`src/rtl/uart_bram_bridge.sv`:
```
// Byte-protocol bridge giving a serial host read/write access to a single-port BRAM.
// Frames: 'W' addr data -> 'K'; 'R' addr -> data bytes; anything else -> '?'.
module uart_bram_bridge #(
    parameter int unsigned ADDR_W      = 16,
    parameter int unsigned DATA_W      = 16,
    parameter int unsigned TIMEOUT_CYC = 1_000_000
) (
    input  logic              CLK_100_I,
    input  logic              RST_N_I,
    input  logic [7:0]        RX_B_I,
    input  logic              RX_VALID_I,
    output logic [7:0]        TX_B_O,
    output logic              TX_VALID_O,
    input  logic              TX_READY_I,
    output logic [ADDR_W-1:0] BRAM_ADDR_O,
    output logic [DATA_W-1:0] BRAM_DATA_O,
    output logic              BRAM_WE_O,
    input  logic [DATA_W-1:0] BRAM_DATA_I,
    output logic              BUSY_O,
    output logic [7:0]        DROP_CNT_O
);

    localparam int unsigned NA    = ADDR_W / 8;
    localparam int unsigned ND    = DATA_W / 8;
    localparam int unsigned TMR_W = (TIMEOUT_CYC < 2) ? 1 : $clog2(TIMEOUT_CYC);

    localparam logic [TMR_W-1:0] TMR_LAST = TMR_W'(TIMEOUT_CYC - 1);
    localparam logic [2:0]       NA_LAST  = 3'(NA - 1);
    localparam logic [2:0]       ND_LAST  = 3'(ND - 1);

    localparam logic [7:0] OP_WR   = 8'h57;
    localparam logic [7:0] OP_RD   = 8'h52;
    localparam logic [7:0] CH_ACK  = 8'h4B;
    localparam logic [7:0] CH_NACK = 8'h3F;

    typedef enum logic [3:0] {
        S_IDLE,
        S_GET_ADDR,
        S_GET_DATA,
        S_WRITE,
        S_RD_ISSUE,
        S_RD_CAP,
        S_SEND,
        S_ACK,
        S_NACK
    } state_t;

    state_t            state;
    state_t            state_next;
    logic              is_wr;
    logic [2:0]        byte_cnt;
    logic [TMR_W-1:0]  timer;
    logic [ADDR_W-1:0] addr_sr;
    logic [DATA_W-1:0] data_sr;
    logic [ADDR_W-1:0] addr_shifted;
    logic [DATA_W-1:0] data_shifted;
    logic [ADDR_W-1:0] bram_addr;
    logic [DATA_W-1:0] bram_wdata;
    logic [7:0]        drop_cnt;
    logic              drop_evt;
    logic              timed_out;

    assign addr_shifted = (addr_sr << 8) | ADDR_W'(RX_B_I);
    assign data_shifted = (data_sr << 8) | DATA_W'(RX_B_I);
    // A strobe arriving on the expiry cycle wins over the abort.
    assign timed_out    = (timer == TMR_LAST) && !RX_VALID_I;

    assign BRAM_ADDR_O = bram_addr;
    assign BRAM_DATA_O = bram_wdata;
    assign BUSY_O      = (state != S_IDLE);
    assign DROP_CNT_O  = drop_cnt;

    always_ff @(posedge CLK_100_I) begin
        if (!RST_N_I) begin
            state <= S_IDLE;
        end else begin
            state <= state_next;
        end
    end

    always_comb begin
        state_next = state;
        drop_evt   = 1'b0;
        TX_VALID_O = 1'b0;
        TX_B_O     = '0;
        BRAM_WE_O  = 1'b0;
        case (state)
            S_IDLE: begin
                if (RX_VALID_I) begin
                    if (RX_B_I == OP_WR || RX_B_I == OP_RD) begin
                        state_next = S_GET_ADDR;
                    end else begin
                        state_next = S_NACK;
                        drop_evt   = 1'b1;
                    end
                end
            end
            S_GET_ADDR: begin
                if (RX_VALID_I) begin
                    if (byte_cnt == NA_LAST) begin
                        state_next = is_wr ? S_GET_DATA : S_RD_ISSUE;
                    end
                end else if (timed_out) begin
                    state_next = S_IDLE;
                    drop_evt   = 1'b1;
                end
            end
            S_GET_DATA: begin
                if (RX_VALID_I) begin
                    if (byte_cnt == ND_LAST) begin
                        state_next = S_WRITE;
                    end
                end else if (timed_out) begin
                    state_next = S_IDLE;
                    drop_evt   = 1'b1;
                end
            end
            S_WRITE: begin
                BRAM_WE_O  = 1'b1;
                drop_evt   = RX_VALID_I;
                state_next = S_ACK;
            end
            S_RD_ISSUE: begin
                drop_evt   = RX_VALID_I;
                state_next = S_RD_CAP;
            end
            S_RD_CAP: begin
                drop_evt   = RX_VALID_I;
                state_next = S_SEND;
            end
            S_SEND: begin
                TX_VALID_O = 1'b1;
                TX_B_O     = data_sr[DATA_W-1 -: 8];
                drop_evt   = RX_VALID_I;
                if (TX_READY_I && byte_cnt == ND_LAST) begin
                    state_next = S_IDLE;
                end
            end
            S_ACK: begin
                TX_VALID_O = 1'b1;
                TX_B_O     = CH_ACK;
                drop_evt   = RX_VALID_I;
                if (TX_READY_I) begin
                    state_next = S_IDLE;
                end
            end
            S_NACK: begin
                TX_VALID_O = 1'b1;
                TX_B_O     = CH_NACK;
                drop_evt   = RX_VALID_I;
                if (TX_READY_I) begin
                    state_next = S_IDLE;
                end
            end
            default: state_next = S_IDLE;
        endcase
    end

    always_ff @(posedge CLK_100_I) begin
        if (!RST_N_I) begin
            is_wr      <= 1'b0;
            byte_cnt   <= '0;
            timer      <= '0;
            addr_sr    <= '0;
            data_sr    <= '0;
            bram_addr  <= '0;
            bram_wdata <= '0;
            drop_cnt   <= '0;
        end else begin
            if (drop_evt && drop_cnt != 8'hFF) begin
                drop_cnt <= drop_cnt + 8'd1;
            end
            case (state)
                S_IDLE: begin
                    if (RX_VALID_I) begin
                        is_wr    <= (RX_B_I == OP_WR);
                        byte_cnt <= '0;
                        timer    <= '0;
                    end
                end
                S_GET_ADDR: begin
                    if (RX_VALID_I) begin
                        timer   <= '0;
                        addr_sr <= addr_shifted;
                        if (byte_cnt == NA_LAST) begin
                            byte_cnt <= '0;
                            // Reads drive the address now; writes wait for the data.
                            if (!is_wr) begin
                                bram_addr <= addr_shifted;
                            end
                        end else begin
                            byte_cnt <= byte_cnt + 3'd1;
                        end
                    end else begin
                        timer <= timer + TMR_W'(1);
                    end
                end
                S_GET_DATA: begin
                    if (RX_VALID_I) begin
                        timer   <= '0;
                        data_sr <= data_shifted;
                        if (byte_cnt == ND_LAST) begin
                            byte_cnt   <= '0;
                            bram_addr  <= addr_sr;
                            bram_wdata <= data_shifted;
                        end else begin
                            byte_cnt <= byte_cnt + 3'd1;
                        end
                    end else begin
                        timer <= timer + TMR_W'(1);
                    end
                end
                S_RD_CAP: begin
                    data_sr  <= BRAM_DATA_I;
                    byte_cnt <= '0;
                end
                S_SEND: begin
                    if (TX_READY_I) begin
                        data_sr  <= data_sr << 8;
                        byte_cnt <= byte_cnt + 3'd1;
                    end
                end
                default: ;
            endcase
        end
    end

endmodule

```
`config.mk`:
```
export PLATFORM = ihp-sg13g2
export DESIGN_NAME = uart_bram_bridge
export DESIGN_NICKNAME = d
export VERILOG_FILES = /design/src/rtl/uart_bram_bridge.sv
export SDC_FILE = /design/constraint.sdc
export NUM_CORES = 1
export LEC_CHECK = 0
export BUFFER_PORTS_ARGS = -buffer_cell sg13g2_buf_2
export CAP_MARGIN = 5
export CORE_MARGIN = 18
export CORE_UTILIZATION = 60
export CTS_CLUSTER_SIZE = 8
export DETAILED_ROUTE_END_ITERATION = 6
export GPL_ROUTABILITY_DRIVEN = 0
export MAX_ROUTING_LAYER = Metal4
export PLACE_DENSITY = 0.84
export REMOVE_ABC_BUFFERS = 1
export SLEW_MARGIN = 20
export SYNTH_ARGS = -nofsm -noshare
export SYNTH_HDL_FRONTEND = slang
export SYNTH_SLANG_ARGS = --single-unit
```
`constraint.sdc`:
```
create_clock -name CLK_100_I -period 2.1 [get_ports CLK_100_I]
set_clock_uncertainty 0.05 [all_clocks]
set_input_delay 0.21 -clock CLK_100_I [delete_from_list [all_inputs] [get_ports CLK_100_I]]
set_output_delay 0.21 -clock CLK_100_I [all_outputs]
set_load 0.03 [all_outputs]
```
==> results of run 1 <==
## metrics by stage
| step | setup TNS [ns] | std cells |
|---|---|---|
| 6_report | 0 | 792 |
| 5_1_grt | 0 | 792 |
| 4_1_cts | 0 | 792 |
| 3_5_place_dp | 0 | 763 |
| 3_3_place_gp | 0 | 763 |
| 2_1_floorplan | -1.558 | 638 |
## kinds of logic (layout without fill, tap and decap cells)
logic type | Yosys count | count (layout)
and+or+nand+nor | 279 | 279
DFF | 100 | 100
AOI/OAI and AO/OA | 66 | 66
buffers and inverters | 63 | 171
muxes | 58 | 58
xor gates and xnor gates | 18 | 18
other | 1 | 100
## sequential cells by signal (all words and copies together), names as in the netlist
signal,flops
timer,20
BRAM_ADDR_O,16
BRAM_DATA_O,16
addr_sr,16
data_sr,16
DROP_CNT_O,8
state,4
byte_cnt,3
is_wr,1
## power by group
| part | switching, mW | internal, mW |
|---|---|---|
| clock | 0.483 | 0.593 |
| sequential | 0.0587 | 2.70 |
| combinational | 0.435 | 0.292 |
| total | 0.976 | 3.59 |
## final cells by class
| cell class | count | area, um2 |
|---|---|---|
| Clock buffer | 17 | 391.9 |
| Clock inverter | 12 | 65.32 |
| Fill cell | 795 | 4937 |
| Inverter | 17 | 92.53 |
| Multi-Input combinational cell | 421 | 4491 |
| Sequential cell | 100 | 4899 |
| Tie cell | 100 | 725.8 |
| Timing Repair Buffer | 125 | 1054 |
## worst max-delay path, stage by stage, from the launching register on
cell,delay (ns)
dfrbpq_1,0.28
buf_1,0.16
inv_1,0.10
nor2_1,0.14
and2_1,0.19
buf_1,0.24
mux2_1,0.25
nor3_1,0.12
nor3_1,0.06
## cells in the final DEF, fill, tap and decap left out, drive strengths merged
master,netlist,final
or3,1,1
nand2,24,24
nand2b,12,12
inv,17,29
nor3,50,50
mux2,58,58
buf,46,142
a221oi,3,3
and4,7,7
dfrbpq,100,100
a21o,5,5
xnor2,4,4
tiehi,1,100
nor2b,27,27
o21ai,24,24
nand3b,3,3
a22oi,12,12
a21oi,22,22
and2,52,52
nor4,7,7
nand3,14,14
xor2,14,14
nand4,6,6
or2,1,1
nor2,73,73
and3,1,1
or4,1,1
## synth_stat cells
library cell and n:
nor2_2 3, inv_1 17, buf_4 9, o21ai_1 24
tiehi 1, nor4_2 3, nand4_1 6, a22oi_1 12
and4_1 7, buf_8 11, buf_1 18, buf_2 7
a21oi_1 19, and2_1 52, nor2_1 70, xnor2_1 4
a21oi_2 3, and3_1 1, a221oi_1 3, mux2_1 58
buf_16 1, or2_1 1, nor2b_2 4, nor3_1 50
dfrbpq_1 100, or4_1 1, nand3_1 14, nor4_1 4
xor2_1 14, nor2b_1 23, a21o_1 5, nand2_1 22
nand2b_1 12, nand3b_1 3, nand2_2 2, or3_1 1
## metal layers
layer	track usage (%)	share of wire [%]	up-vias
Metal5	-	0	-
Metal4	0.08216	4.2	0
Metal2	25.58	55	2051
Metal1	-	-	2363
Metal3	13.29	41	145
## worst max path at each step
stage	end	depth (start not counted)	slack [ns]
finish	data_sr[11]	8	0.39
global route	DROP_CNT_O[0]	8	0.22
CTS	DROP_CNT_O[0]	8	0.40
detailed placement	DROP_CNT_O[0]	8	0.43
global placement	DROP_CNT_O[4]	8	0.49
floorplan	BRAM_DATA_O[0]	6	-0.1
==> results.md, run 1 <==
* Outcome: finished with violations
* Failing checks: max-fanout violations
* DIE AREA at 27,510 um2
* Inserted Diodes at 0
* Worst Setup Start Kind: flop
* Clock Latency Late Sink at 0.35 ns
* Syn Area/Cell at 17.30 um2
* Hold Crit Start: RX_B_I[0]
* Reg2Reg Depth at 8
* # rows at 34
* Setup bufs post-CTS at 0
* Crit Path Category: flop to flop
* Total Wirelength at 18.90 mm
* Fin. max-slew vios at 0
* Largest family of logic cells by synthesized area: simple AND/OR/NAND/NOR gates
* Metal2 wire length at 10.37 mm
* Final ANT Viol Nets at 0
* Mux cell area share after synthesis at 10.40%
* Simple-gate share of the synthesized area at 24.76%
* Synth Register Bits at 100
* Total GRT Usage at 13.01%
* Port bufs at 78
* Initial Util at 60.75%
* Clock-pin slew of the registers on the worst-case setup and hold paths at 0.04 ns
* Wirelength per Cell at 23.87 um
* Hold Crit Class: primary input to flop
* Iter 0 DRT Violations at 227
* Sequential area share after synthesis at 48.42%
* Wire length of the first global-routing pass at 30.12 mm
* Min Tclk post-route at 1.715 ns
* Area grow syn2layout at 15.81%
* Vias in the first global route at 4,652
* Hold Path Depth at 3
* Worst path arrival time at 1.88 ns
* Highest fanout seen on the critical path at 8
* Synth Instances at 585
* Post-synthesis compound-gate area fraction at 6.630%
* Worst Hold End: is_wr
* Largest net degree at the start of global routing at 17
* DRT Pass-1 Iters at 4
* Flop-to-flop setup slack at 0.39 ns
* Via count at 4,559
* Critical R2R Launch: state[2]
* Max-cap violations at 0
* Power per cell area at 389.6 nW/um2
* Metal3 Wirelength at 7.743 mm
* CTS tree: built
* Metal4 wire len at 793 um
* Ratio of cells with drive above 1 in the final layout at 14.27%
* Initial antenna violation count at 0
* Final Setup Violations at 0
* Netlist cell types at 36
* Die Span Y at 165.9 um
* Mapped Area at 10,120 um2
* Post-synthesis cell type with the largest combined area: dfrbpq_1
* Pre-CTS setup slack at 0.4316 ns
* Clock Tree Root: buf_4
* Max Buffers Root-to-Sink at 2
* Hold slack at 0.06735 ns
* DRC viols at 0
* Die X at 165.9 um
* Post-route cell area at 11,720 um2
* Post-DP HPWL at 15.01 mm
* Final worst-path cycle share at 81.66%
* Placed standard-cell area at 11,260 um2
* Max-fanout violation count at 1
* Rel. slew slack at 79.63%
* Worst setup path startpoint: state[2]
* Max Fclk at 0.5831 GHz
* CTS Buf Count at 17
* Hold_buf cts at 0
* Hold Violations, Final at 0
* Critical Path RT at 2.27 ns
* Ys Warns at 1
* Resize count post-CTS at 0
* Net count, final at 810
* Final core occ at 70.36%
* R2r endpoint: data_sr[11]
* VDD IR-drop max at 0.003455 V
* Grt total ovfl at 0
* Top area cells in the synthesized netlist: dfrbpq_1, mux2_1, nor2_1
* H-Tree Depth at 4
* Top cell type's share of synthesized area at 48.42%
* Count of clock tree sinks at 100
* CP Capture Type: flop
* Core Box Area at 16,660 um2
* IO Count at 79
* Slew @ Worst Pin at 0.5108 ns
* Unrepaired setup endpoints after global routing: false
* P_leak at 367.8 nW
* Vias per cell at 5.756
* Power, Total at 4.566 mW
* Worst Slack Setup Final at 0.3851 ns
* Post-synthesis xor/xnor area fraction at 2.582%
* # Taps at 0
Power figures use the tool's default switching activity.
==> run 2: changes to the inputs <==
--- a/config.mk
+++ b/config.mk
@@ -8,12 +8,12 @@
 export BUFFER_PORTS_ARGS = -buffer_cell sg13g2_buf_2
 export CAP_MARGIN = 5
 export CORE_MARGIN = 18
-export CORE_UTILIZATION = 60
+export CORE_UTILIZATION = 58
 export CTS_CLUSTER_SIZE = 8
 export DETAILED_ROUTE_END_ITERATION = 6
 export GPL_ROUTABILITY_DRIVEN = 0
 export MAX_ROUTING_LAYER = Metal4
-export PLACE_DENSITY = 0.84
+export PLACE_DENSITY = 0.82
 export REMOVE_ABC_BUFFERS = 1
 export SLEW_MARGIN = 20
 export SYNTH_ARGS = -nofsm -noshare
==> constraint.sdc (replaced) <==
create_clock -name CLK_100_I -period 1.7 [get_ports CLK_100_I]
set_clock_uncertainty 0.05 [all_clocks]
set_input_delay 0.17 -clock CLK_100_I [delete_from_list [all_inputs] [get_ports CLK_100_I]]
set_output_delay 0.17 -clock CLK_100_I [all_outputs]
set_load 0.03 [all_outputs]
==> run 2 against run 1 <==
Net effect: the run still ends with max-fanout violations unresolved; clock power grew 23%; worst hold slack lost 0.033 ns; cell area increased by 1.3%; combinational power up 26%; sequential power is 24% higher; critical path depth stayed put; largest power group unchanged; wire length barely moved; critical path type unchanged; register-to-register slack lost 0.26 ns; non-clock buffer count is 17 higher; global-route usage increased by 0.073 points; fmax up 8.8%.
==> results.md, run 2 (synthesized netlist as in run 1, its figures left out) <==
* Iter 0 DRT Violations at 281 (+24%)
* Outcome: finished with violations
* Hold Path Depth at 3 (unchanged)
* Slowest stage cell on the critical path: dfrbpq_1
* Net count, final at 827 (+2.1%)
* Most common cell after layout, fill and taps aside: tiehi
* Worst-path cell chain: nand4_1 -> buf_2 -> nor2_1 -> and4_1 -> a221oi_1 -> buf_1 -> nand3b_1 -> a21oi_2
* Post-DP HPWL at 15.22 mm (+1.4%)
* Vias in the first global route at 4,760 (+2.3%)
* Inserted Diodes at 0 (unchanged)
* Power per cell area at 476.5 nW/um2 (+22%)
* Power, Total at 5.660 mW (+24%)
* Cell class contributing the biggest share of worst-path delay: simple AND/OR/NAND/NOR gates
* Clock-pin slew of the registers on the worst-case setup and hold paths at 0.04 ns (about the same)
* Final Setup Violations at 0 (unchanged)
* Reg2Reg Depth at 8 (unchanged)
* Min Tclk post-route at 1.576 ns (-0.1390 ns)
* R2r endpoint: DROP_CNT_O[6]
* # Taps at 0 (unchanged)
* Ratio of cells with drive above 1 in the final layout at 14.71% (+0.44 points)
* Highest fanout seen on the critical path at 6 (-2)
* Sequential power share at 60.3% (-0.2 points)
* Max Buffers Root-to-Sink at 2 (unchanged)
* Non-filler cells in the finished layout at 809 (+2.1%)
* Sw frac at 21.28% (-0.10 points)
* P_leak at 378.0 nW (+2.8%)
* DRT Pass-1 Iters at 4 (unchanged)
* Initial Util at 59.86% (-0.89 points)
* Core Box Area at 16,900 um2 (+1.5%)
* Placed standard-cell area at 11,390 um2 (+1.1%)
* CTS tree: built
* Largest net degree at the start of global routing at 17 (unchanged)
* Max incr delay on CP at 0.24 ns (-0.04 ns)
* Max FFs per register at 20 (unchanged)
* Flop-to-flop setup slack at 0.12 ns (-0.26 ns)
* CP Capture Type: flop
* Total Wirelength at 18.91 mm (about the same)
* Wirelength per Cell at 23.37 um (-2.1%)
* Fin. max-slew vios at 0 (unchanged)
* Critical Path RT at 1.87 ns (-0.40 ns)
* Crit Path Category: flop to flop
* Pint at 4.455 mW (+24%)
* Count of clock tree sinks at 100 (unchanged)
* Post-Place Cells at 778 (+2.0%)
* DIE AREA at 28,250 um2 (+2.7%)
* Critical R2R Launch: timer[2]
* Hold Crit Start: RX_B_I[0]
* Commonest non-fill, non-tap cells in the layout: tiehi, dfrbpq_1, buf_2, nor2_1
* Wire length of the first global-routing pass at 30.82 mm (+2.3%)
* Metal3 Wirelength at 7.904 mm (+2.1%)
* Metal4 wire len at 435 um (-45%)
* Grt total ovfl at 0 (unchanged)
* Max-fanout violation count at 1 (unchanged)
* Worst Hold End: is_wr
* Pre-CTS setup slack at 0.09404 ns (-0.3375 ns)
* Unrepaired setup endpoints after global routing: false
* Vias per cell at 5.608 (-2.6%)
* Final worst-path cycle share at 92.70% (+11 points)
* Failing checks: max-fanout violations
* CTS Buf Count at 17 (unchanged)
* Switching Power at 1.205 mW (+23%)
* Initial antenna violation count at 0 (unchanged)
* Post-route cell area at 11,880 um2 (+1.3%)
* Max Fclk at 0.6345 GHz (+8.8%)
* Combinational power share at 16.2% (+0.3 points)
* Die Span Y at 168.1 um (+1.3%)
* Most flops, register: timer
* # rows at 34 (unchanged)
* DRC viols at 0 (unchanged)
* Worst Setup Start Kind: flop
* Clock Tree Root: buf_4
* Clock Latency Late Sink at 0.34 ns (about the same)
* Rel. slew slack at 82.29% (+2.7 points)
* Clk pwr share at 23.5% (about the same)
* Via count at 4,537 (-0.48%)
* Hold Crit Class: primary input to flop
* Worst Slack Setup Final at 0.1240 ns (-0.2610 ns)
* Final setup TNS at 0 ns (unchanged)
* IO Count at 79 (unchanged)
* Buf/Inv on CP at 2 (-1)
* Area grow syn2layout at 17.38%
* Die X at 168.1 um (+1.3%)
* Metal2 wire length at 10.57 mm (+1.9%)
* Port bufs at 78 (unchanged)
* VDD IR-drop max at 0.006813 V (+97%)
* Max-cap violations at 0 (unchanged)
* Total GRT Usage at 13.09% (+0.073 points)
* Slew @ Worst Pin at 0.4441 ns (-0.06672 ns)
* Worst path arrival time at 1.74 ns (-0.14 ns)
* Final ANT Viol Nets at 0 (unchanged)
* Hold Violations, Final at 0 (unchanged)
* H-Tree Depth at 4 (unchanged)
-- run 2: metal layers --
metal / vias to the layer above / GRT usage, % / part of all wire, %
Metal1: 2396 / - / -
Metal2: 2043 / 25.22 / 56
Metal3: 98 / 13.81 / 42
Metal4: 0 / 0 / 2.3
Metal5: - / - / 0
-- run 2: worst max path at each step --
| stage | slack [ns] | endpoint | cells past startpoint | start |
|---|---|---|---|---|
| 2_1_floorplan | -0.50 | BRAM_DATA_O[0] | 6 | state[3] |
| 3_3_place_gp | 0.18 | DROP_CNT_O[6] | 8 | RX_B_I[3] |
| 3_5_place_dp | 0.09 | BRAM_ADDR_O[4] | 8 | state[1] |
| 4_1_cts | 0.01 | TX_B_O[2] | 7 | state[1] |
| 5_1_grt | 0.02 | state[1] | 7 | state[3] |
| 6_report | 0.12 | DROP_CNT_O[6] | 8 | timer[2] |
-- run 2: area by class of cell --
type	instances	area, um2
fillers	798	5026
flip-flops and latches	100	4901
multi-input cells	421	4498
repair buffers	142	1203
tie cells	100	725.8
clock buffers	17	391.9
inverters	17	92.53
clock inverters	12	65.32
-- run 2: repair_timing --
item / CTS / global route
hold buffers: 0 / 0
setup buffers: 0 / 2
resized for setup: 0 / 6
endpoints found under the setup margin: 0 / 20
-- run 2: worst reg2reg max path: stages, from the launching register on --
cell and delay [ns]:
dfrbpq_1 0.24, nand4_1 0.13, buf_2 0.11, nor2_1 0.06
and4_1 0.21, a221oi_1 0.22, buf_1 0.18, nand3b_1 0.15
a21oi_2 0.10
-- run 2: power by group through the flow --
| stage | logic, mW | registers [mW] | clock network [mW] |
|---|---|---|---|
| 2_1_floorplan | 0.566 | 3.47 | 0 |
| 3_3_place_gp | 0.868 | 3.44 | 0 |
| 3_5_place_dp | 0.896 | 3.45 | 0 |
| 4_1_cts | 0.901 | 3.41 | 1.35 |
| 5_1_grt | 1.01 | 3.42 | 1.43 |
| 6_report | 0.916 | 3.41 | 1.33 |
-- run 2: per-stage QoR --
stage          utilization (%)  hold WS (ns)
2_1_floorplan                -        0.2065
3_3_place_gp             67.36        0.2361
3_5_place_dp             67.36        0.2508
4_1_cts                  70.06       0.02276
5_1_grt                  70.27      0.004885
6_report                 70.27       0.03463
==> run 3: changes to the inputs <==
--- a/config.mk
+++ b/config.mk
@@ -5,10 +5,11 @@
 export SDC_FILE = /design/constraint.sdc
 export NUM_CORES = 1
 export LEC_CHECK = 0
+export ABC_AREA = 1
 export BUFFER_PORTS_ARGS = -buffer_cell sg13g2_buf_2
 export CAP_MARGIN = 5
 export CORE_MARGIN = 18
-export CORE_UTILIZATION = 58
+export CORE_UTILIZATION = 57
 export CTS_CLUSTER_SIZE = 8
 export DETAILED_ROUTE_END_ITERATION = 6
 export GPL_ROUTABILITY_DRIVEN = 0
==> run 3 against run 2 <==
Net effect: the flow still finishes with violations (max-fanout violations); critical path depth unchanged; global-route usage down 0.30 points; die area down 6.9%; largest cell class unchanged; highest routed layer unchanged.
==> results.md, run 3 <==
* Storage element area at 4899 um2 (about the same)
* Iter 0 DRT Violations at 248 (-12%)
* Initial antenna violation count at 0 (unchanged)
* Unrepaired setup endpoints after global routing: false
* H-Tree Depth at 4 (unchanged)
* Total Wirelength at 17.52 mm (-7.3%)
* Port bufs at 78 (unchanged)
* Synth Register Bits at 100 (unchanged)
* Grt total ovfl at 0 (unchanged)
* Worst-path cell chain: nand2_1 -> nand2_2 -> a21oi_2 -> nand4_1 -> nor4_2 -> nand3_1 -> nand2b_1 -> nor2b_2
* Most frequent cells after synthesis: a21oi_1, dfrbpq_1, o21ai_1
* Vias in the first global route at 4,584 (-3.7%)
* DRC viols at 0 (unchanged)
* Main synth FF type: dfrbpq_1
* Final worst-path cycle share at 91.82% (-0.89 points)
* Vias per cell at 5.542 (-1.2%)
* Placed standard-cell area at 10,640 um2 (-6.6%)
* Buf/Inv on CP at 0 (-2)
* Sw frac at 24.75% (+3.5 points)
* Highest fanout seen on the critical path at 6 (unchanged)
* Post-DP HPWL at 13.97 mm (-8.2%)
* Non-filler cells in the finished layout at 830 (+2.6%)
* Max FFs per register at 20 (unchanged)
* Hold Crit Class: primary input to flop
* # fillers at 753 (-5.6%)
* Final Setup Violations at 0 (unchanged)
* Netlist cell types at 30 (-17%)
* Reg2Reg Depth at 8 (unchanged)
* Combinational power share at 19.6% (+3.4 points)
* Multi-input gate area at 3527 um2 (-22%)
* Top cell type's share of synthesized area at 53.98% (+5.6 points)
* Final setup TNS at 0 ns (unchanged)
* Max Fclk at 0.6407 GHz (+0.97%)
* Die Span Y at 162.2 um (-3.5%)
* Hold slack at 0.02445 ns (-0.01018 ns)
* Top-count cell post-synth: a21oi_1
* Critical Path RT at 1.87 ns (about the same)
* Pre-CTS setup slack at 0.1272 ns (+0.03317 ns)
* CP Capture Type: flop
* Die X at 162.2 um (-3.5%)
* Critical R2R Launch: state[0]
* Max-cap violations at 0 (unchanged)
* Commonest non-fill, non-tap cells in the layout: a21oi_1, dfrbpq_1, tiehi, o21ai_1, inv_1
* Net count, final at 848 (+2.5%)
* VDD IR-drop max at 0.007190 V (+5.5%)
* Hold Violations, Final at 0 (unchanged)
* Count of clock tree sinks at 100 (unchanged)
* Power per cell area at 570.7 nW/um2 (+20%)
* Largest net degree at the start of global routing at 17 (unchanged)
* Max incr delay on CP at 0.27 ns (+0.03 ns)
* Syn Area/Cell at 15.20 um2 (-12%)
* Sequential power share at 59.7% (-0.6 points)
* Wirelength per Cell at 21.11 um (-9.7%)
* Instance count on the critical path at 8 (unchanged)
* # Taps at 0 (unchanged)
* P_leak at 335.7 nW (-11%)
* Crit Path Category: flop to flop
* Clk pwr share at 20.7% (-2.8 points)
* Post-synthesis cell type with the largest combined area: dfrbpq_1
* Clock Tree Root: buf_4
* Synth Instances at 597 (+2.1%)
* Final core occ at 71.12% (+0.85 points)
* Via count at 4,600 (+1.4%)
* Ys Warns at 1 (unchanged)
* Clock Latency Late Sink at 0.33 ns (about the same)
* Outcome: finished with violations
* Most flops, register: timer
* Max Buffers Root-to-Sink at 2 (unchanged)
* Fin. max-slew vios at 0 (unchanged)
* IO Count at 79 (unchanged)
* Flop-to-flop setup slack at 0.14 ns (+0.02 ns)
* DIE AREA at 26,300 um2 (-6.9%)
* Worst path arrival time at 1.73 ns (about the same)
* CTS tree: built
* Final ANT Viol Nets at 0 (unchanged)
* Min Tclk post-route at 1.561 ns (-0.01509 ns)
* Pint at 4.791 mW (+7.5%)
* Wire length of the first global-routing pass at 28.40 mm (-7.9%)
* Slowest stage cell on the critical path: nor4_2
* Power, Total at 6.367 mW (+12%)
* Initial Util at 57.85% (-2.0 points)
* Total GRT Usage at 12.78% (-0.30 points)
* Rel. slew slack at 88.66% (+6.4 points)
* Failing checks: max-fanout violations
* Post-Place Cells at 796 (+2.3%)
* Worst setup path startpoint: state[0]
* DRT Pass-1 Iters at 4 (unchanged)
* Worst Setup Start Kind: flop
* Top area cells in the synthesized netlist: dfrbpq_1, a21oi_1, o21ai_1
* Max-fanout violation count at 1 (unchanged)
* Slew @ Worst Pin at 0.2843 ns (-0.1597 ns)
* Cell class contributing the biggest share of worst-path delay: simple AND/OR/NAND/NOR gates
* Inserted Diodes at 0 (unchanged)
* R2r endpoint: timer[19]
* Area grow syn2layout at 22.93%
* Clock-pin slew of the registers on the worst-case setup and hold paths at 0.04 ns (about the same)
* # rows at 33 (-2.9%)
* Post-route cell area at 11,160 um2 (-6.1%)
* Most common cell after layout, fill and taps aside: a21oi_1
* Sequential area share after synthesis at 53.98% (+5.6 points)
* CTS Buf Count at 17 (unchanged)
* Critical Path End: timer[19]
* Mapped Area at 9076 um2 (-10%)
* Switching Power at 1.576 mW (+31%)
* Ratio of cells with drive above 1 in the final layout at 14.22% (-0.49 points)
* Worst Slack Setup Final at 0.1391 ns (+0.01509 ns)
* Core Box Area at 15,690 um2 (-7.2%)
## run 3: area by class of cell
cell class	count	share of cell area (%)
clock buffer	17	3.513
inverter	73	3.627
sequential	100	43.91
tie	100	6.505
multi-input combinational	393	31.61
timing repair buffer	135	10.25
clock inverter	12	0.5855
## run 3: metal layers
metal,track usage [%],vias to the layer above,routed length (um)
Metal5,-,-,0
Metal4,0.2083,0,539
Metal3,12.93,102,6974
Metal2,25.16,2053,10010
Metal1,-,2445,-
## run 3: worst min-delay path by stage
stage | from | end | slack, ns | cells after the start
after CTS | RX_B_I[6] | BRAM_DATA_O[6] | 0.01 | 3
final | BRAM_DATA_I[4] | data_sr[4] | 0.02 | 3
after global routing | BRAM_DATA_I[4] | data_sr[4] | 0.006 | 3
after floorplan | RST_N_I | BRAM_ADDR_O[0] | 0.21 | 2
after global placement | BRAM_DATA_O[7] | BRAM_DATA_O[7] | 0.22 | 2
after detailed placement | BRAM_DATA_O[12] | BRAM_DATA_O[12] | 0.23 | 2
## run 3: what timing repair did
action	CTS	global route
endpoints found under the setup margin	0	11
gates resized for setup	0	3
hold buffers	2	0
setup buffers	0	3
hold endpoints to repair	4	0
## run 3: logic make-up (layout without fill, tap and decap cells)
| kind of cell | Yosys count | in the layout | synth area share (%) |
|---|---|---|---|
| other | 1 | 100 | 0.07997 |
| buffers and inverters | 103 | 237 | 7.117 |
| and+or+nand+nor | 179 | 179 | 16.57 |
| AOI/OAI and AO/OA | 210 | 210 | 21.61 |
| DFF | 100 | 100 | 53.98 |
| xor gates and xnor gates | 4 | 4 | 0.6398 |
## run 3: power groups by stage
stage	logic [mW]	clock network, mW	registers (mW)
2_1_floorplan	0.751	0	3.84
3_3_place_gp	1.17	0	3.82
4_1_cts	1.23	1.34	3.80
6_report	1.25	1.32	3.80
3_5_place_dp	1.22	0	3.83
5_1_grt	1.39	1.44	3.82
## run 3: worst min-delay path, stage by stage
cell and delay, ns:
buf_2 0.06, a22oi_1 0.07, a21oi_1 0.07
